This design was run with modified .lib files in place of the original ASAP7 PDK's. Gate delays, capacitances and power were changed (see the excerpt below), so these are not the results of the original ASAP7. The PDK's .lef, .gds and wire RC files are unchanged.

$ cat src/rtl/node_feeder.sv
`timescale 1ns/1ps
`default_nettype none
// ============================================================================
// Module      : node_feeder
// Description : Assembles serial weight/bias and input-sample streams into the
//               packed buses of one neural node, waits a fixed evaluation time
//               and returns the node output as a handshaked result beat.
// Revision    : 1.0 - initial release
// ============================================================================
module node_feeder #(
    parameter int N_INPUTS     = 16,
    parameter int WEIGHT_BITS  = 3,
    parameter int INPUT_BITS   = 3,
    parameter int OUTPUT_BITS  = 3,
    parameter int NODE_LATENCY = 2
) (
    input  logic                            clk,
    input  logic                            reset,
    input  logic                            w_valid,
    output logic                            w_ready,
    input  logic [WEIGHT_BITS-1:0]          w_data,
    input  logic                            w_last,
    input  logic                            x_valid,
    output logic                            x_ready,
    input  logic [INPUT_BITS-1:0]           x_data,
    output logic [N_INPUTS*INPUT_BITS-1:0]  inputs_t,
    output logic [N_INPUTS*WEIGHT_BITS-1:0] weights_t,
    output logic [WEIGHT_BITS-1:0]          bias_t,
    input  logic [OUTPUT_BITS-1:0]          outputs_t,
    output logic                            r_valid,
    input  logic                            r_ready,
    output logic [OUTPUT_BITS-1:0]          r_data,
    output logic                            w_loaded,
    output logic                            err
);

    localparam int c_CNT_W  = $clog2(N_INPUTS + 1);
    localparam int c_EVAL_W = $clog2(NODE_LATENCY + 1);

    typedef enum logic [1:0] {
        W_LOAD = 2'd0,
        X_LOAD = 2'd1,
        EVAL   = 2'd2,
        RESULT = 2'd3
    } state_t;

    state_t                          r_state;
    logic [c_CNT_W-1:0]              r_w_cnt;
    logic [c_CNT_W-1:0]              r_x_cnt;
    logic [c_EVAL_W-1:0]             r_eval_cnt;
    logic [N_INPUTS*INPUT_BITS-1:0]  r_stage;

    logic                            w_x_idle;
    logic                            w_wfire;
    logic                            w_xfire;
    logic                            w_is_bias;
    logic                            w_frame_err;
    logic                            w_x_is_last;
    logic [N_INPUTS*INPUT_BITS-1:0]  w_inputs_next;

    assign w_x_idle = (r_x_cnt == '0);

    // A weight beat pre-empts a new sample only before its first input beat,
    // so x_ready looks at w_valid but never at x_valid.
    assign w_ready = reset && ((r_state == W_LOAD) || ((r_state == X_LOAD) && w_x_idle));
    assign x_ready = reset && (r_state == X_LOAD) && !(w_x_idle && w_valid);

    assign w_wfire     = w_valid && w_ready;
    assign w_xfire     = x_valid && x_ready;
    assign w_is_bias   = (r_w_cnt == c_CNT_W'(N_INPUTS));
    assign w_frame_err = (w_last != w_is_bias);
    assign w_x_is_last = (r_x_cnt == c_CNT_W'(N_INPUTS - 1));

    always_comb begin
        w_inputs_next = r_stage;
        w_inputs_next[(N_INPUTS-1)*INPUT_BITS +: INPUT_BITS] = x_data;
    end

    always_ff @(posedge clk or negedge reset) begin
        if (!reset) begin
            r_state    <= W_LOAD;
            r_w_cnt    <= '0;
            r_x_cnt    <= '0;
            r_eval_cnt <= '0;
            r_stage    <= '0;
            inputs_t   <= '0;
            weights_t  <= '0;
            bias_t     <= '0;
            r_valid    <= 1'b0;
            r_data     <= '0;
            w_loaded   <= 1'b0;
            err        <= 1'b0;
        end else if (w_wfire) begin
            if (w_frame_err) begin
                err      <= 1'b1;
                r_w_cnt  <= '0;
                w_loaded <= 1'b0;
                r_state  <= W_LOAD;
            end else if (w_is_bias) begin
                bias_t   <= w_data;
                r_w_cnt  <= '0;
                w_loaded <= 1'b1;
                r_state  <= X_LOAD;
            end else begin
                weights_t[r_w_cnt*WEIGHT_BITS +: WEIGHT_BITS] <= w_data;
                r_w_cnt  <= r_w_cnt + c_CNT_W'(1);
                w_loaded <= 1'b0;
                r_state  <= W_LOAD;
            end
        end else begin
            case (r_state)
                X_LOAD: begin
                    if (w_xfire) begin
                        if (w_x_is_last) begin
                            inputs_t   <= w_inputs_next;
                            r_x_cnt    <= '0;
                            r_eval_cnt <= '0;
                            r_state    <= EVAL;
                        end else begin
                            r_stage[r_x_cnt*INPUT_BITS +: INPUT_BITS] <= x_data;
                            r_x_cnt <= r_x_cnt + c_CNT_W'(1);
                        end
                    end
                end
                EVAL: begin
                    if (r_eval_cnt == c_EVAL_W'(NODE_LATENCY - 1)) begin
                        r_data  <= outputs_t;
                        r_valid <= 1'b1;
                        r_state <= RESULT;
                    end else begin
                        r_eval_cnt <= r_eval_cnt + c_EVAL_W'(1);
                    end
                end
                RESULT: begin
                    if (r_ready) begin
                        r_valid <= 1'b0;
                        r_state <= X_LOAD;
                    end
                end
                default: ;
            endcase
        end
    end

endmodule
`default_nettype wire

$ cat config.mk
export PLATFORM = asap7
export DESIGN_NAME = node_feeder
export DESIGN_NICKNAME = d
export VERILOG_FILES = /design/src/rtl/node_feeder.sv
export SDC_FILE = /design/constraint.sdc
export NUM_CORES = 1
export LEC_CHECK = 0
export ABC_AREA = 1
export BC_NLDM_LIB_FILES = /design/modified/asap7sc7p5t_AO_RVT_FF_nldm_211120.lib /design/modified/asap7sc7p5t_INVBUF_RVT_FF_nldm_220122.lib /design/modified/asap7sc7p5t_OA_RVT_FF_nldm_211120.lib /design/modified/asap7sc7p5t_SIMPLE_RVT_FF_nldm_211120.lib /design/modified/asap7sc7p5t_SEQ_RVT_FF_nldm_220123.lib
export BUFFER_PORTS_ARGS = -buffer_cell BUFx2_ASAP7_75t_R
export CORE_UTILIZATION = 50
export CORNER = BC
export DETAILED_ROUTE_END_ITERATION = 16
export GPL_ROUTABILITY_DRIVEN = 0
export HOLD_SLACK_MARGIN = 8.0
export PLACE_DENSITY = 0.8
export SYNTH_ARGS = -nofsm -noshare
export SYNTH_HDL_FRONTEND = slang
export SYNTH_SLANG_ARGS = --single-unit
export TNS_END_PERCENT = 50
$ cat constraint.sdc
# times in ps, capacitances in fF
create_clock -name clk -period 190 [get_ports clk]
set_clock_uncertainty 5 [all_clocks]
set_input_delay 28.5 -clock clk [delete_from_list [all_inputs] [get_ports clk]]
set_output_delay 28.5 -clock clk [all_outputs]
set_load 2 [all_outputs]
$ cat asap7_excerpts/config.mk
# From asap7/config.mk (excerpt)
# A value set with ?= is a default, which the design's own settings replace.
export DONT_USE_CELLS          = *x1p*_ASAP7* *xp*_ASAP7*
export DONT_USE_CELLS          += SDF* ICG*
export PLACE_DENSITY ?= 0.60
export MIN_ROUTING_LAYER       ?= M2
export MIN_CLK_ROUTING_LAYER   ?= M4
export MAX_ROUTING_LAYER       ?= M7
$ cat asap7_excerpts/tech.lef
# From asap7/lef/asap7_tech_1x_201209.lef (excerpt)
LAYER M1
  TYPE ROUTING ;
  DIRECTION VERTICAL ;
  PITCH 0.036 ;
  WIDTH 0.018 ;
END M1
LAYER M2
  TYPE ROUTING ;
  DIRECTION HORIZONTAL ;
  WIDTH 0.018 ;
  PITCH 0.045 0.036 ;
END M2
LAYER M3
  TYPE ROUTING ;
  DIRECTION VERTICAL ;
  PITCH 0.036 ;
  WIDTH 0.018 ;
END M3
LAYER M4
  TYPE ROUTING ;
  DIRECTION HORIZONTAL ;
  PITCH 0.048 ;
  WIDTH 0.024 ;
END M4
LAYER M5
  TYPE ROUTING ;
  DIRECTION VERTICAL ;
  PITCH 0.048 ;
  WIDTH 0.024 ;
END M5
LAYER M6
  TYPE ROUTING ;
  DIRECTION HORIZONTAL ;
  PITCH 0.064 ;
  WIDTH 0.032 ;
END M6
LAYER M7
  TYPE ROUTING ;
  DIRECTION VERTICAL ;
  PITCH 0.064 ;
  WIDTH 0.032 ;
  TYPE ROUTING ;
  DIRECTION VERTICAL ;
END M7
# From asap7/lef/asap7sc7p5t_28_R_1x_220121a.lef (excerpt)
SITE asap7sc7p5t
  CLASS CORE ;
  SIZE 0.054 BY 0.270 ;
END asap7sc7p5t
$ cat asap7_excerpts/setRC.tcl
# From asap7/setRC.tcl (excerpt)
# Resistance in kohm and capacitance in fF, per um of wire. Final timing uses extracted values instead.
set_layer_rc -layer M2 -resistance 4.62311E-02 -capacitance 1.84542E-01
set_layer_rc -layer M3 -resistance 3.63251E-02 -capacitance 1.53955E-01
set_layer_rc -layer M4 -resistance 2.03083E-02 -capacitance 1.89434E-01
set_layer_rc -layer M5 -resistance 1.93005E-02 -capacitance 1.71593E-01
set_layer_rc -layer M6 -resistance 1.18619E-02 -capacitance 1.76146E-01
set_layer_rc -layer M7 -resistance 1.25311E-02 -capacitance 1.47030E-01
set_wire_rc -signal -resistance 3.23151E-02 -capacitance 1.73323E-01
set_wire_rc -clock -resistance 5.13971E-02 -capacitance 1.44549E-01
$ cat asap7_excerpts/modified/cells.lib
/* modified .lib (not the original values) */
/* Excerpt of the modified library that the flow read. It holds, for a selection of cell families,
   the type with the most total area after synthesis of the first run. It also covers part of the
   worst setup path after layout of the first run. Delay tables are given for some arcs of that
   path, cut to the rows and columns near its slews and loads. Further tables are examples, with
   their first few index points only. Units and nominal conditions, the same in each file, are given
   once. Everything else is left out. */
/* /design/modified/asap7sc7p5t_AO_RVT_FF_nldm_211120.lib (modified) */
library (asap7sc7p5t_AO_RVT_FF_nldm_211120) {
  delay_model : table_lookup;
  capacitive_load_unit (1,ff);
  leakage_power_unit : "1pW";
  time_unit : "1ps";
  voltage_unit : "1V";
  input_threshold_pct_fall : 50;
  input_threshold_pct_rise : 50;
  nom_voltage : 0.77;
  output_threshold_pct_fall : 50;
  output_threshold_pct_rise : 50;
  slew_lower_threshold_pct_fall : 10;
  slew_lower_threshold_pct_rise : 10;
  slew_upper_threshold_pct_fall : 90;
  slew_upper_threshold_pct_rise : 90;
  lu_table_template (delay_template_7x7_x1) {
    variable_1 : input_net_transition;
    variable_2 : total_output_net_capacitance;
  }
  cell (AO21x1_ASAP7_75t_R) {
    area : 0.08748;
    leakage_power () {
      value : 60.6912;
    }
    pin (Y) {
      direction : output;
      function : "(A1 * A2) + (B)";
      timing () {
        related_pin : "A1";
        timing_sense : positive_unate;
        timing_type : combinational;
        cell_rise (delay_template_7x7_x1) {
          index_1 ("5, 10, 20");
          index_2 ("0.72, 1.44");
          values ( \
            "12.6747, 15.0129", \
            "13.5772, 15.9192", \
            "15.0714, 17.4562" \
          );
        }
      }
    }
    pin (A1) {
      direction : input;
      capacitance : 0.551807;
    }
    pin (A2) {
      direction : input;
      capacitance : 0.564414;
    }
    pin (B) {
      direction : input;
      capacitance : 0.564672;
    }
  }
}
/* /design/modified/asap7sc7p5t_INVBUF_RVT_FF_nldm_220122.lib (modified) */
library (asap7sc7p5t_INVBUF_RVT_FF_nldm_211120) {
  lu_table_template (delay_template_7x7_x1) {
    variable_1 : input_net_transition;
    variable_2 : total_output_net_capacitance;
  }
  cell (BUFx2_ASAP7_75t_R) {
    area : 0.0729;
    pin (Y) {
      direction : output;
      function : "A";
      timing () {
        related_pin : "A";
        timing_sense : positive_unate;
        timing_type : combinational;
        cell_rise (delay_template_7x7_x1) {
          index_1 ("5, 10");
          index_2 ("1.44, 2.88, 5.76");
          values ( \
            "8.21312, 9.69331, 12.318", \
            "9.2, 10.6764, 13.3027" \
          );
        }
      }
    }
    pin (A) {
      direction : input;
      capacitance : 0.68091;
    }
  }
  cell (BUFx6f_ASAP7_75t_R) {
    area : 0.1458;
    leakage_power () {
      value : 245.274;
    }
    pin (Y) {
      direction : output;
      function : "A";
    }
    pin (A) {
      direction : input;
      capacitance : 1.57313;
    }
  }
  cell (INVx1_ASAP7_75t_R) {
    area : 0.04374;
    leakage_power () {
      value : 28.0499;
    }
    pin (Y) {
      direction : output;
      function : "!A";
      timing () {
        related_pin : "A";
        timing_sense : negative_unate;
        timing_type : combinational;
        cell_rise (delay_template_7x7_x1) {
          index_1 ("10, 20, 40");
          index_2 ("0.72, 1.44, 2.88, 5.76, 11.52");
          values ( \
            "5.35659, 7.10565, 10.1964, 16.3521, 28.5683", \
            "7.03594, 9.35923, 13.0202, 19.1791, 31.3565", \
            "9.38191, 12.4628, 17.367, 24.793, 37.1634" \
          );
        }
      }
    }
    pin (A) {
      direction : input;
      capacitance : 0.724739;
    }
  }
}
/* /design/modified/asap7sc7p5t_OA_RVT_FF_nldm_211120.lib (modified) */
library (asap7sc7p5t_OA_RVT_FF_nldm_211120) {
  lu_table_template (delay_template_7x7_x1) {
    variable_1 : input_net_transition;
    variable_2 : total_output_net_capacitance;
  }
  cell (OAI21x1_ASAP7_75t_R) {
    area : 0.11664;
    leakage_power () {
      value : 43.9558;
    }
    pin (Y) {
      direction : output;
      function : "(!A1 * !A2) + (!B)";
      timing () {
        related_pin : "A1";
        timing_sense : negative_unate;
        timing_type : combinational;
        cell_rise (delay_template_7x7_x1) {
          index_1 ("5, 10, 20");
          index_2 ("0.72, 1.44, 2.88");
          values ( \
            "7.31914, 9.15844, 12.7171", \
            "8.76434, 10.5748, 14.1444", \
            "11.1762, 13.4155, 17.2392" \
          );
        }
      }
    }
    pin (A1) {
      direction : input;
      capacitance : 1.15247;
    }
    pin (A2) {
      direction : input;
      capacitance : 1.0034;
    }
    pin (B) {
      direction : input;
      capacitance : 1.28237;
    }
  }
}
/* /design/modified/asap7sc7p5t_SIMPLE_RVT_FF_nldm_211120.lib (modified) */
library (asap7sc7p5t_SIMPLE_RVT_FF_nldm_250407) {
  lu_table_template (delay_template_7x7) {
    variable_1 : input_net_transition;
    variable_2 : total_output_net_capacitance;
  }
  power_lut_template (power_template_7x7) {
    variable_1 : input_transition_time;
    variable_2 : total_output_net_capacitance;
  }
  cell (AND3x1_ASAP7_75t_R) {
    area : 0.08748;
    cell_leakage_power : 53.5203;
    leakage_power () {
      value : 53.5203;
    }
    pin (Y) {
      direction : output;
      function : "(A * B * C)";
      timing () {
        related_pin : "A";
        timing_sense : positive_unate;
        timing_type : combinational;
        cell_rise (delay_template_7x7) {
          index_1 ("20, 40");
          index_2 ("0.72, 1.44, 2.88");
          values ( \
            "10.9156, 12.3484, 14.7998", \
            "12.7929, 14.2401, 16.7546" \
          );
        }
      }
    }
    pin (A) {
      direction : input;
      capacitance : 0.601056;
    }
    pin (B) {
      direction : input;
      capacitance : 0.563451;
    }
    pin (C) {
      direction : input;
      capacitance : 0.593784;
    }
  }
  cell (NAND2x1_ASAP7_75t_R) {
    area : 0.08748;
    cell_leakage_power : 40.8928;
    leakage_power () {
      value : 40.8928;
    }
    pin (Y) {
      direction : output;
      function : "(!A) + (!B)";
      internal_power () {
        related_pin : "B";
        rise_power (power_template_7x7) {
          index_1 ("5, 10, 20");
          index_2 ("0.72, 1.44");
          values ( \
            "0.181294, 0.198213", \
            "0.165351, 0.18003", \
            "0.159715, 0.168496" \
          );
        }
      }
    }
    pin (A) {
      direction : input;
      capacitance : 0.981872;
    }
    pin (B) {
      direction : input;
      capacitance : 0.9833;
    }
  }
  cell (NAND2x2_ASAP7_75t_R) {
    area : 0.1458;
    pin (Y) {
      direction : output;
      function : "(!A) + (!B)";
      timing () {
        related_pin : "A";
        timing_sense : negative_unate;
        timing_type : combinational;
        cell_fall (delay_template_7x7) {
          index_1 ("5, 10");
          index_2 ("2.88, 5.76, 11.52");
          values ( \
            "4.29422, 6.06678, 9.57954", \
            "4.89433, 6.69612, 10.2259" \
          );
        }
      }
    }
    pin (A) {
      direction : input;
      capacitance : 1.91017;
    }
    pin (B) {
      direction : input;
      capacitance : 2.0218;
    }
  }
  cell (NOR2x1_ASAP7_75t_R) {
    area : 0.08748;
    cell_leakage_power : 27.065;
    leakage_power () {
      value : 27.065;
    }
    pin (Y) {
      direction : output;
      function : "(!A * !B)";
      timing () {
        related_pin : "A";
        timing_sense : negative_unate;
        timing_type : combinational;
        cell_rise (delay_template_7x7) {
          index_1 ("5, 10");
          index_2 ("0.72, 1.44");
          values ( \
            "3.91273, 5.00209", \
            "4.61554, 5.73967" \
          );
        }
      }
      internal_power () {
        related_pin : "B";
        rise_power (power_template_7x7) {
          index_1 ("5, 10");
          index_2 ("0.72, 1.44");
          values ( \
            "0.606088, 0.620095", \
            "0.590515, 0.602131" \
          );
        }
      }
    }
    pin (A) {
      direction : input;
      capacitance : 0.969602;
    }
    pin (B) {
      direction : input;
      capacitance : 0.982729;
    }
  }
  cell (OR3x1_ASAP7_75t_R) {
    area : 0.08748;
    cell_leakage_power : 41.4998;
    leakage_power () {
      value : 41.4998;
    }
    pin (Y) {
      direction : output;
      function : "(A) + (B) + (C)";
      timing () {
        related_pin : "A";
        timing_sense : positive_unate;
        timing_type : combinational;
        cell_rise (delay_template_7x7) {
          index_1 ("5, 10, 20");
          index_2 ("0.72, 1.44");
          values ( \
            "6.09117, 7.36032", \
            "6.94924, 8.21999", \
            "8.1213, 9.41035" \
          );
        }
      }
    }
    pin (A) {
      direction : input;
      capacitance : 0.568715;
    }
    pin (B) {
      direction : input;
      capacitance : 0.533473;
    }
    pin (C) {
      direction : input;
      capacitance : 0.562253;
    }
  }
  cell (TIEHIx1_ASAP7_75t_R) {
    area : 0.04374;
    cell_leakage_power : 0.596744;
    leakage_power () {
      value : 0.596744;
    }
    pin (H) {
      direction : output;
      function : "1";
    }
  }
  cell (XOR2x2_ASAP7_75t_R) {
    area : 0.16038;
    cell_leakage_power : 159.297;
    leakage_power () {
      value : 159.297;
    }
    pin (Y) {
      direction : output;
      function : "(A * !B) + (!A * B)";
      timing () {
        related_pin : "A";
        timing_sense : non_unate;
        timing_type : combinational;
        cell_rise (delay_template_7x7) {
          index_1 ("5, 10");
          index_2 ("1.44, 2.88");
          values ( \
            "21.8279, 24.2709", \
            "23.2145, 25.6613" \
          );
        }
      }
    }
    pin (A) {
      direction : input;
      capacitance : 0.936076;
    }
    pin (B) {
      direction : input;
      capacitance : 1.01684;
    }
  }
}
/* /design/modified/asap7sc7p5t_SEQ_RVT_FF_nldm_220123.lib (modified) */
library (asap7sc7p5t_SEQ_RVT_FF_nldm_220123) {
  lu_table_template (delay_template_7x7) {
    variable_1 : input_net_transition;
    variable_2 : total_output_net_capacitance;
  }
  power_lut_template (passive_power_template_7x1) {
    variable_1 : input_transition_time;
  }
  cell (DFFASRHQNx1_ASAP7_75t_R) {
    area : 0.37908;
    leakage_power () {
      value : 125.843;
    }
    pin (QN) {
      direction : output;
      function : "IQN";
      timing () {
        related_pin : "CLK";
        timing_sense : non_unate;
        timing_type : rising_edge;
        cell_fall (delay_template_7x7) {
          index_1 ("5, 10, 20");
          index_2 ("2.88, 5.76, 11.52");
          values ( \
            "35.535, 42.8563, 54.6635", \
            "36.7038, 44.0229, 55.8297", \
            "38.8353, 46.1548, 57.9595" \
          );
        }
      }
    }
    pin (CLK) {
      direction : input;
      capacitance : 0.52831;
      internal_power () {
        when : "(!D * !RESETN * !SETN * !QN)";
        rise_power (passive_power_template_7x1) {
          index_1 ("5, 10");
          values ( \
            "0.237495, 0.234059" \
          );
        }
      }
    }
    pin (D) {
      direction : input;
      capacitance : 0.6546;
    }
    pin (RESETN) {
      direction : input;
      capacitance : 0.843054;
    }
    pin (SETN) {
      direction : input;
      capacitance : 1.22268;
    }
    ff (IQN,IQNN) {
      clear : "!SETN";
      clocked_on : "CLK";
      next_state : "!D";
      preset : "!RESETN";
    }
  }
}
(results with the modified .lib)
## The excerpt's cells in the synthesized netlist of the first run

Instances and area:

| library cell | count | area (µm²) |
|---|---|---|
| DFFASRHQNx1 | 164 | 62.169 |
| NOR2x1 | 196 | 17.146 |
| NAND2x1 | 101 | 8.835 |
| INVx1 | 156 | 6.823 |
| AO21x1 | 57 | 4.986 |
| AND3x1 | 42 | 3.674 |
| OAI21x1 | 14 | 1.633 |
| BUFx6f | 8 | 1.166 |
| NAND2x2 | 8 | 1.166 |
| OR3x1 | 9 | 0.787 |
| BUFx2 | 9 | 0.656 |
| XOR2x2 | 3 | 0.481 |
| TIEHIx1 | 1 | 0.044 |
| other types (17) | 107 | 11.795 |
| all cells | 875 | 121.364 |

## Slew, load and delay along the final worst setup path of the first run

Extracted parasitics: loads include the wires, and delays are computed at the effective capacitance, not at the whole load.

| start of the path | value |
|---|---|
| path type | register to output |
| clock arrival at the launching flip-flop | 42.2 ps |

Arcs:

| library cell | arc | edge in and out | wire delay to the input (ps) | input slew (ps) | fanout | load (fF) | arc delay (ps) | output arrival (ps) |
|---|---|---|---|---|---|---|---|---|
| DFFASRHQNx1 | CLK to QN | rise to fall | 0.0 | 10.6 | 4 | 3.48 | 38.2 | 80.4 |
| INVx1 | A to Y | fall to rise | 0.2 | 23.3 | 5 | 5.71 | 19.7 | 100.4 |
| AND3x1 | A to Y | rise to rise | 0.6 | 31.5 | 1 | 2.04 | 14.4 | 115.4 |
| NAND2x2 | A to Y | rise to fall | 0.2 | 9.7 | 6 | 6.52 | 6.5 | 122.1 |
| INVx1 | A to Y | fall to rise | 1.3 | 12.8 | 1 | 1.06 | 6.7 | 130.1 |
| BUFx2 | A to Y | rise to rise | 0.1 | 8.1 | 1 | 2.43 | 9.7 | 139.9 |

| end of the path | value |
|---|---|
| arrival | 140.2 ps |
| data required time | 156.5 ps |
| setup slack | 16.3 ps |

(results with the modified .lib)
==> results.toml, run 1 <==
[sta]
slew_violations = 0
max_clock_freq_mhz = 5760
relSlewSlack = 0.477
layout_setup_ws_ps = 16.3
finalHoldViolCount = 0
tns_ps = 0
rsz0062_at_grt = "false"
finalCritPeriodShare = 0.914
setup_violations = 0
tightest_slew_ps = 167
fin_crit_ps = 174

[pwr]
p_per_area_nw_per_um2 = 23300
ir_worst_vdd_v = 0.00968
leakage_uw = 0.0562
p_total_uw = 3510

[clock_network]
cts_sinks = 164
cts_tree = "built"
cts_setup_buffers = 0
clk_pin_slew_ps = 11
cts_buffer_depth = 2
cts_buffers = 17
clockRootBuffer = "BUFx4"
h-tree-depth = 4
clock_latency_ps = 42

[detailed_routing]
detail-route-antenna-nets = 0
via_count = 8242
wl_per_cell_microns = 1.75
drc = 0
vias_per_cell = 6.16
drt_wl_total_mm = 2.34
first_iter_violations = 218
dr.pass1.iters = 4

[floorplanning]
rows = 57
die_w_microns = 17.6
start_util = 0.507
die_h_microns = 17.6
io-pin-count = 122
die_area_sq_um = 309
coreArea_sq_um = 239

[global_routing]
grt_pass1_wl_mm = 3.75
grt_overflow_total = 0
first_global_vias = 7609
grt_start_max_net_pins = 108
grt_usage = 0.0943

[worst_hold_path]
whs_path_depth = 5
hp-class = "in2reg"
min-delay-start = "x_valid"

[placement]
dp_slack_ps = 29.4
post-place-cells = 1264
dp_hpwl_mm = 1.69
io_buffers = 121

[cells_and_area]
area_delta_synth_final_pct = 24.0
layout.cells.most_common = "NOR2x1"
final_util = 0.629
multi_input_area_sq_um = 49.9
fillers = 1189
nNetsFinal = 1225
final_cell_mix = "NOR2x1, DFFASRHQNx1, TIEHIx1"
stdcell_count = 1337
diodes = 0
layout-drive-gt1-share = 0.223
regArea_sq_um = 62.2

[synth]
ys.warnings.count = 1
syn-cell-area_sq_um = 121
synth-seq-cells = 164
yosysUniqueCellTypes = 30
synth.avg_cell_area_sq_um = 0.139
ys_seq_area_frac = 0.512
syn_inst = 875

[setup_path]
worstSetupStartpoint = "r_state[0]$_DFFE_PN0P_"
cp-start-kind = "flop"
r2r_cells = 11
arrival_ps = 140
cp_max_fo = 6
end_kind = "output pin"
worstSetupPathType = "reg2out"
cp.required_ps = 157
r2r-start = "r_x_cnt[2]$_DFFE_PN0P_"

[status]
outcome = "finished clean"

[flow_run]
maxCapViolCount = 0
layout make-up:
type,count,share of cell area
tap,114,0.0221
multi-input combinational,530,0.332
inverter,157,0.0460
tie,164,0.0477
sequential,164,0.413
timing repair buffer,176,0.0878
clock buffer,21,0.0327
clock inverter,11,0.0190
metal layers:
layer,vias to the layer above,global-route usage,wire length (microns)
M1,3163,-,-
M2,4493,0.221,854
M3,502,0.191,1170
M4,84,0.0291,245
M5,0,0.0235,76
M6,0,0,0
M7,-,0,0
cells by family (layout without fill, tap and decap cells):
family / after synthesis / after routing / synth area share
flops: 164 / 164 / 0.512
compound gates: 89 / 89 / 0.0718
xor+xnor: 5 / 5 / 0.00673
simple gates: 436 / 436 / 0.332
buf+inv: 180 / 365 / 0.0764
other cells: 1 / 164 / 0.000360
synth_stat cells:
cell | count | area (sq um)
AND5x1 | 2 | 0.233
OA21x2 | 4 | 0.408
BUFx6f | 8 | 1.17
NAND2x2 | 8 | 1.17
NOR2x1 | 196 | 17.1
AND2x2 | 36 | 3.15
OR3x1 | 9 | 0.787
AND4x1 | 10 | 1.02
AOI21x1 | 12 | 1.40
INVx1 | 156 | 6.82
NAND3x1 | 6 | 0.962
XOR2x1 | 1 | 0.175
DFFASRHQNx1 | 164 | 62.2
TIEHIx1 | 1 | 0.0437
AND3x4 | 1 | 0.204
OR4x1 | 4 | 0.408
AND3x1 | 42 | 3.67
NAND2x1 | 101 | 8.84
NOR3x1 | 5 | 0.802
OR5x1 | 5 | 0.583
AO21x1 | 57 | 4.99
OR2x2 | 4 | 0.350
BUFx3 | 6 | 0.525
INVx5 | 1 | 0.102
OAI21x1 | 14 | 1.63
BUFx2 | 9 | 0.656
XOR2x2 | 3 | 0.481
XNOR2x2 | 1 | 0.160
OAI22x1 | 2 | 0.292
NOR2x2 | 7 | 1.02
flip-flops by register name (all words and copies together) (netlist names):
name,cells
bias_t,3
err,1
inputs_t,48
r_data,3
r_eval_cnt,2
r_stage,45
r_state,2
r_valid,1
r_w_cnt,5
r_x_cnt,5
w_loaded,1
weights_t,48
critical path, cell delays in order, from the launching register on:
cell	delay, ps
DFFASRHQNx1	38
INVx1	20
AND3x1	14
NAND2x2	7
INVx1	7
BUFx2	10
worst paths after layout:
| path | slack [ps] | end |
|---|---|---|
| min reg2reg | 25 | r_stage[2]$_DFFE_PN0P_ |
| max | 16 | x_ready |
| min in group asynchronous | 14 | r_x_cnt[2]$_DFFE_PN0P_ |
| max reg2reg | 17 | weights_t[12]$_DFFE_PN0P_ |
| max in group asynchronous | 83 | err$_DFFE_PN0P_ |
| min | 11 | r_stage[12]$_DFFE_PN0P_ |
repair_timing:
item                                    4_1_cts  5_1_grt
hold buffers                                 38        3
hold endpoints to repair                     81        3
resized for setup                             0        0
endpoints found under the setup margin        0        0
stage by stage:
step                instance area, sq um  hold WS [ps]
CTS                                  150          8.19
detailed placement                   140          25.4
global route                         150          11.1
global placement                     140          25.3
floorplan                            128          10.7
finish                               150          11.0
report_power, final:
| group | leakage, uW | switching [uW] | internal (uW) |
|---|---|---|---|
| registers | 0.0120 | 109 | 884 |
| clock network | 0.00539 | 623 | 632 |
| logic | 0.0388 | 821 | 438 |
| total | 0.0562 | 1550 | 1950 |
Power figures use the tool's default switching activity.
==> inputs of run 2 (changes only) <==
==> constraint.sdc (replaced) <==
# times in ps, capacitances in fF
create_clock -name clk -period 190 [get_ports clk]
set_clock_uncertainty 5 [all_clocks]
set_input_delay 19 -clock clk [delete_from_list [all_inputs] [get_ports clk]]
set_output_delay 19 -clock clk [all_outputs]
set_load 2 [all_outputs]
(results with the modified .lib)
==> run 2 against run 1 <==
  * First-iteration DRC count rose by 9.6%
  * Cell count rose by 1.9%
  * Critical path depth up 7
  * Routed wire length fell by 1.7%
  * Core utilization grew 0.23 points
  * Fmax shrank 3.6%
  * Non-clock buffer count up 26
  * Register-to-register slack got worse by 7 ps
  * Global-route usage shrank 0.086 points
  * Design area increased by 0.37%
  * Via count up 0.47%
  * Sequential power about the same
  * Critical path type is now reg2reg
==> results.toml, run 2 (synthesis gave the netlist of run 1 again) <==
[detailed_routing]
drt_wl_total_mm = 2.31
via_count = 8281
drc = 0
detail-route-antenna-nets = 0
first_iter_violations = 239
wl_per_cell_microns = 1.69
dr.pass1.iters = 4
vias_per_cell = 6.08

[placement]
post-place-cells = 1265
dp_hpwl_mm = 1.64
io_buffers = 121

[sta]
setup_violations = 0
tns_ps = 0
tightest_slew_ps = 158
max_clock_freq_mhz = 5550
finalCritPeriodShare = 0.948
slew_violations = 0
finalHoldViolCount = 0
fin_hold_ws_ps = 8.01
rsz0062_at_grt = "false"
fin_crit_ps = 180
relSlewSlack = 0.505

[global_routing]
first_global_vias = 7637
grt_start_max_net_pins = 134
grt_overflow_total = 0
grt_pass1_wl_mm = 3.72
grt_usage = 0.0934

[setup_path]
worstSetupStartpoint = "r_x_cnt[2]$_DFFE_PN0P_"
arrival_ps = 207
cp-endpoint = "weights_t[38]$_DFFE_PN0P_"
worstSetupPathType = "reg2reg"
r2r_cells = 12
r2r-start = "r_x_cnt[2]$_DFFE_PN0P_"
ff2ff_setup_slack_ps = 10
worstReg2RegEnd = "weights_t[38]$_DFFE_PN0P_"
cp-start-kind = "flop"
cp.required_ps = 217
cp_max_fo = 20
cp_slowest_cell = "DFFASRHQNx1"
path_common_cell = "NAND2x2"
path_cells = "INVx5 -> NOR2x2 -> NAND2x2 -> NAND2x2 -> AND3x4 -> NAND2x2 -> NOR2x2 -> NAND2x1 -> NOR2x1 -> BUFx2 -> NOR2x1 -> BUFx2"
critPathMaxStageDelay_ps = 40
end_kind = "flop"

[cells_and_area]
reg.largest.list = "inputs_t: 48 flops, weights_t: 48 flops, r_stage: 45 flops"
final_cell_mix = "NOR2x1, BUFx2, DFFASRHQNx1, TIEHIx1, INVx1"
nNetsFinal = 1251
regArea_sq_um = 62.2
diodes = 0
fillers = 1158
layout.cells.most_common = "NOR2x1"
layout-drive-gt1-share = 0.239
multi_input_area_sq_um = 49.9
area_delta_synth_final_pct = 24.4
stdcell_count = 1363

[pwr]
leakage_uw = 0.0567
p_per_area_nw_per_um2 = 22400
ir_worst_vdd_v = 0.00881

[floorplanning]
start_util = 0.507
die_h_microns = 17.6
io-pin-count = 122
coreArea_sq_um = 239
die_area_sq_um = 309
rows = 57
die_w_microns = 17.6

[clock_network]
cts_tree = "built"
clock_latency_ps = 43
clk_pin_slew_ps = 12
cts_buffer_depth = 2
cts_buffers = 17
cts_sinks = 164
clockRootBuffer = "BUFx4"
cts_setup_buffers = 0
h-tree-depth = 4

[worst_hold_path]
hp-class = "in2reg"

[flow_run]
maxCapViolCount = 0

[status]
outcome = "finished clean"
-- run 2: cell count changes in the layout (fill, tap and decap cells not counted), sizes merged --
cell     delta
BUF        +23
INV         +5
CKINVDC     -2
-- run 2: per-stage QoR --
stage | area (sq um) | utilization | power [uW] | setup WS (ps)
floorplan | 128 | - | 1950 | 46.4
global placement | 140 | 0.584 | 2220 | 33.3
detailed placement | 140 | 0.584 | 2230 | 31.3
CTS | 151 | 0.631 | 3390 | 14.9
global route | 151 | 0.631 | 3520 | 6.61
finish | 151 | 0.631 | 3390 | 9.81
-- run 2: per-layer routing --
layer,up-vias,wire (microns),share of wire,track usage
M7,-,0,0,0
M6,0,0,0,0
M5,0,72,0.031,0.0243
M4,93,257,0.11,0.0309
M3,488,1140,0.49,0.185
M2,4485,837,0.36,0.221
M1,3215,-,-,-
-- run 2: worst min-delay path by stage --
stage	start	to	cells after the start
after global routing	x_data[1]	r_stage[1]$_DFFE_PN0P_	6
final	x_data[0]	r_stage[0]$_DFFE_PN0P_	6
after CTS	w_valid	r_stage[14]$_DFFE_PN0P_	7
after floorplan	reset	bias_t[0]$_DFFE_PN0P_	0
after global placement	w_loaded$_DFFE_PN0P_	w_loaded$_DFFE_PN0P_	1
after detailed placement	w_data[0]	weights_t[36]$_DFFE_PN0P_	3
-- run 2: cell type report --
class / instances / area share
Timing Repair Buffer: 202 / 0.0997
Clock buffer: 18 / 0.0252
Multi-Input combinational cell: 530 / 0.330
Tie cell: 164 / 0.0475
Inverter: 157 / 0.0459
Tap cell: 114 / 0.0220
Sequential cell: 164 / 0.412
Clock inverter: 14 / 0.0177
-- run 2: power by group --
part	switching, uW	internal [uW]	total (uW)
Sequential	107	884	991
Clock	618	495	1110
Combinational	828	457	1280
-- run 2: critical path: cells and delay by family (launching register included) --
family / cells / cell delay (ps)
simple gates: 9 / 88
buf+inv: 3 / 26
flops: 1 / 40
-- run 2: timing repair --
action                                 in CTS  in global routing
gates resized for setup                     0                  0
endpoints found under the hold margin     234                  1
hold buffers                               65                  1
==> inputs of run 3 (changes only) <==
--- a/config.mk
+++ b/config.mk
@@ -10,6 +10,7 @@
 export BUFFER_PORTS_ARGS = -buffer_cell BUFx2_ASAP7_75t_R
 export CORE_UTILIZATION = 50
 export CORNER = BC
+export CTS_BUF_LIST = BUFx8_ASAP7_75t_R
 export DETAILED_ROUTE_END_ITERATION = 16
 export GPL_ROUTABILITY_DRIVEN = 0
 export HOLD_SLACK_MARGIN = 8.0
(results with the modified .lib)
==> run 3 against run 2 <==
  * Count of clock-buffer cells in the layout decreased by 1
  * Die area unchanged
  * Fmax increased by 3.7%
  * Total power decreased by 5.2%
  * Sequential share of layout area increased by 0.75 points
  * Flip-flop and latch count unchanged
==> results.toml, run 3 (synthesis gave the netlist of run 1 again) <==
[floorplanning]
die_w_microns = 17.6
coreArea_sq_um = 239
io-pin-count = 122
start_util = 0.507
die_h_microns = 17.6
die_area_sq_um = 309
rows = 57

[detailed_routing]
wl_m2_microns = 826
drt_wl_total_mm = 2.29
wl_m4_microns = 268
dr.pass1.iters = 4
vias_per_cell = 6.14
wl_m3_mm = 1.12
drc = 0
wl_per_cell_microns = 1.71
first_iter_violations = 217
via_count = 8201
detail-route-antenna-nets = 0

[setup_path]
cp_max_fo = 20
r2r_cells = 11
arrival_ps = 192
worstSetupPathType = "reg2reg"
worstReg2RegEnd = "weights_t[38]$_DFFE_PN0P_"
cp-start-kind = "flop"
cp.required_ps = 208
end_kind = "flop"
r2r-start = "r_x_cnt[2]$_DFFE_PN0P_"
ff2ff_setup_slack_ps = 16

[global_routing]
first_global_vias = 7447
grt_overflow_total = 0
grt_usage = 0.0923
grt_pass1_wl_mm = 3.67
grt_start_max_net_pins = 134

[clock_network]
clockRootBuffer = "BUFx8"
h-tree-depth = 4
cts_buffers = 17
cts_buffer_depth = 2
post_cts_resized = 0
clock_latency_ps = 35
clk_pin_slew_ps = 10
cts_tree = "built"
cts_sinks = 164

[cells_and_area]
area_delta_synth_final_pct = 22.2
nNetsFinal = 1224
reg.largest.list = "inputs_t: 48 flops, weights_t: 48 flops, r_stage: 45 flops"
fillers = 1184
layout.cells.most_common = "NOR2x1"
diodes = 0
layout-drive-gt1-share = 0.223
final_util = 0.620
final_cell_mix = "NOR2x1, DFFASRHQNx1, TIEHIx1"

[sta]
finalHoldViolCount = 0
slew_violations = 0
finalCritPeriodShare = 0.915
max_clock_freq_mhz = 5750
tightest_slew_ps = 171
setup_violations = 0
rsz0062_at_grt = "false"
tns_ps = 0
fin_crit_ps = 174
relSlewSlack = 0.465

[pwr]
ir_worst_vdd_v = 0.00860
p_per_area_nw_per_um2 = 21700
leakage_uw = 0.0542
p_total_uw = 3210

[placement]
io_buffers = 121
dp_hpwl_mm = 1.64

[worst_hold_path]
hp-class = "in2reg"
whs_path_depth = 5
hold_end = "r_stage[14]$_DFFE_PN0P_"
min-delay-start = "x_valid"

[flow_run]
maxCapViolCount = 0

[status]
outcome = "finished clean"
==> run 3: cell types whose count changed in the layout (fill, tap and decap cells not counted), sizes merged <==
cell,delta
BUF,-28
INV,+1
==> run 3: cell type report <==
| cell class | count | area, sq um | share of cell area |
|---|---|---|---|
| Clock inverter | 15 | 2.77 | 0.0187 |
| Sequential cell | 164 | 62.2 | 0.419 |
| Timing Repair Buffer | 175 | 13.1 | 0.0883 |
| Clock buffer | 17 | 2.97 | 0.0201 |
| Tap cell | 114 | 3.32 | 0.0224 |
| Multi-Input combinational cell | 530 | 49.9 | 0.336 |
| Tie cell | 164 | 7.17 | 0.0484 |
| Inverter | 157 | 6.93 | 0.0467 |
==> run 3: how the worst max path moves through the flow <==
stage	start	end	slack (ps)
3_5_place_dp	r_x_cnt[2]$_DFFE_PN0P_	weights_t[13]$_DFFE_PN0P_	31
5_1_grt	r_x_cnt[2]$_DFFE_PN0P_	weights_t[36]$_DFFE_PN0P_	12
4_1_cts	r_x_cnt[2]$_DFFE_PN0P_	weights_t[37]$_DFFE_PN0P_	22
2_1_floorplan	r_x_cnt[0]$_DFFE_PN0P_	weights_t[41]$_DFFE_PN0P_	46
3_3_place_gp	r_x_cnt[2]$_DFFE_PN0P_	weights_t[20]$_DFFE_PN0P_	33
6_report	r_x_cnt[2]$_DFFE_PN0P_	weights_t[38]$_DFFE_PN0P_	16
==> run 3: routing by layer <==
| metal | vias up | GRT usage | share of wire |
|---|---|---|---|
| M4 | 86 | 0.0295 | 0.12 |
| M2 | 4439 | 0.220 | 0.36 |
| M6 | 0 | 0 | 0 |
| M3 | 515 | 0.181 | 0.49 |
| M5 | 0 | 0.0250 | 0.032 |
| M1 | 3161 | - | - |
| M7 | - | 0 | 0 |
==> run 3: through the flow <==
stage | hold slack [ps] | setup slack (ps) | area [sq um] | instances
2_1_floorplan | 1.15 | 46.4 | 128 | 1038
3_3_place_gp | 25.0 | 33.3 | 140 | 1265
3_5_place_dp | 25.2 | 31.3 | 140 | 1265
4_1_cts | 8.56 | 22.2 | 148 | 1333
5_1_grt | 8.06 | 11.9 | 148 | 1336
6_report | 8.23 | 16.2 | 148 | 1336
==> run 3: worst max-delay path, cell delays in order, from the launching register on <==
cell and delay, ps:
DFFASRHQNx1 40, INVx5 10, NOR2x2 8, NAND2x2 9, NAND2x2 6, AND3x4 14, NAND2x2 15, NOR2x2 14
NAND2x1 13, NOR2x1 5, BUFx2 8, NOR2x1 4
==> run 3: what timing repair did <==
action                    4_1_cts  5_1_grt
setup buffers                   0        0
hold endpoints to repair      100        8
hold buffers                   36        3
==> run 3: power by group <==
| group | internal, uW | leakage (uW) | total [uW] | switching (uW) |
|---|---|---|---|---|
| combinational | 438 | 0.0387 | 1260 | 820 |
| sequential | 883 | 0.0120 | 990 | 107 |
| clock | 369 | 0.00352 | 963 | 594 |
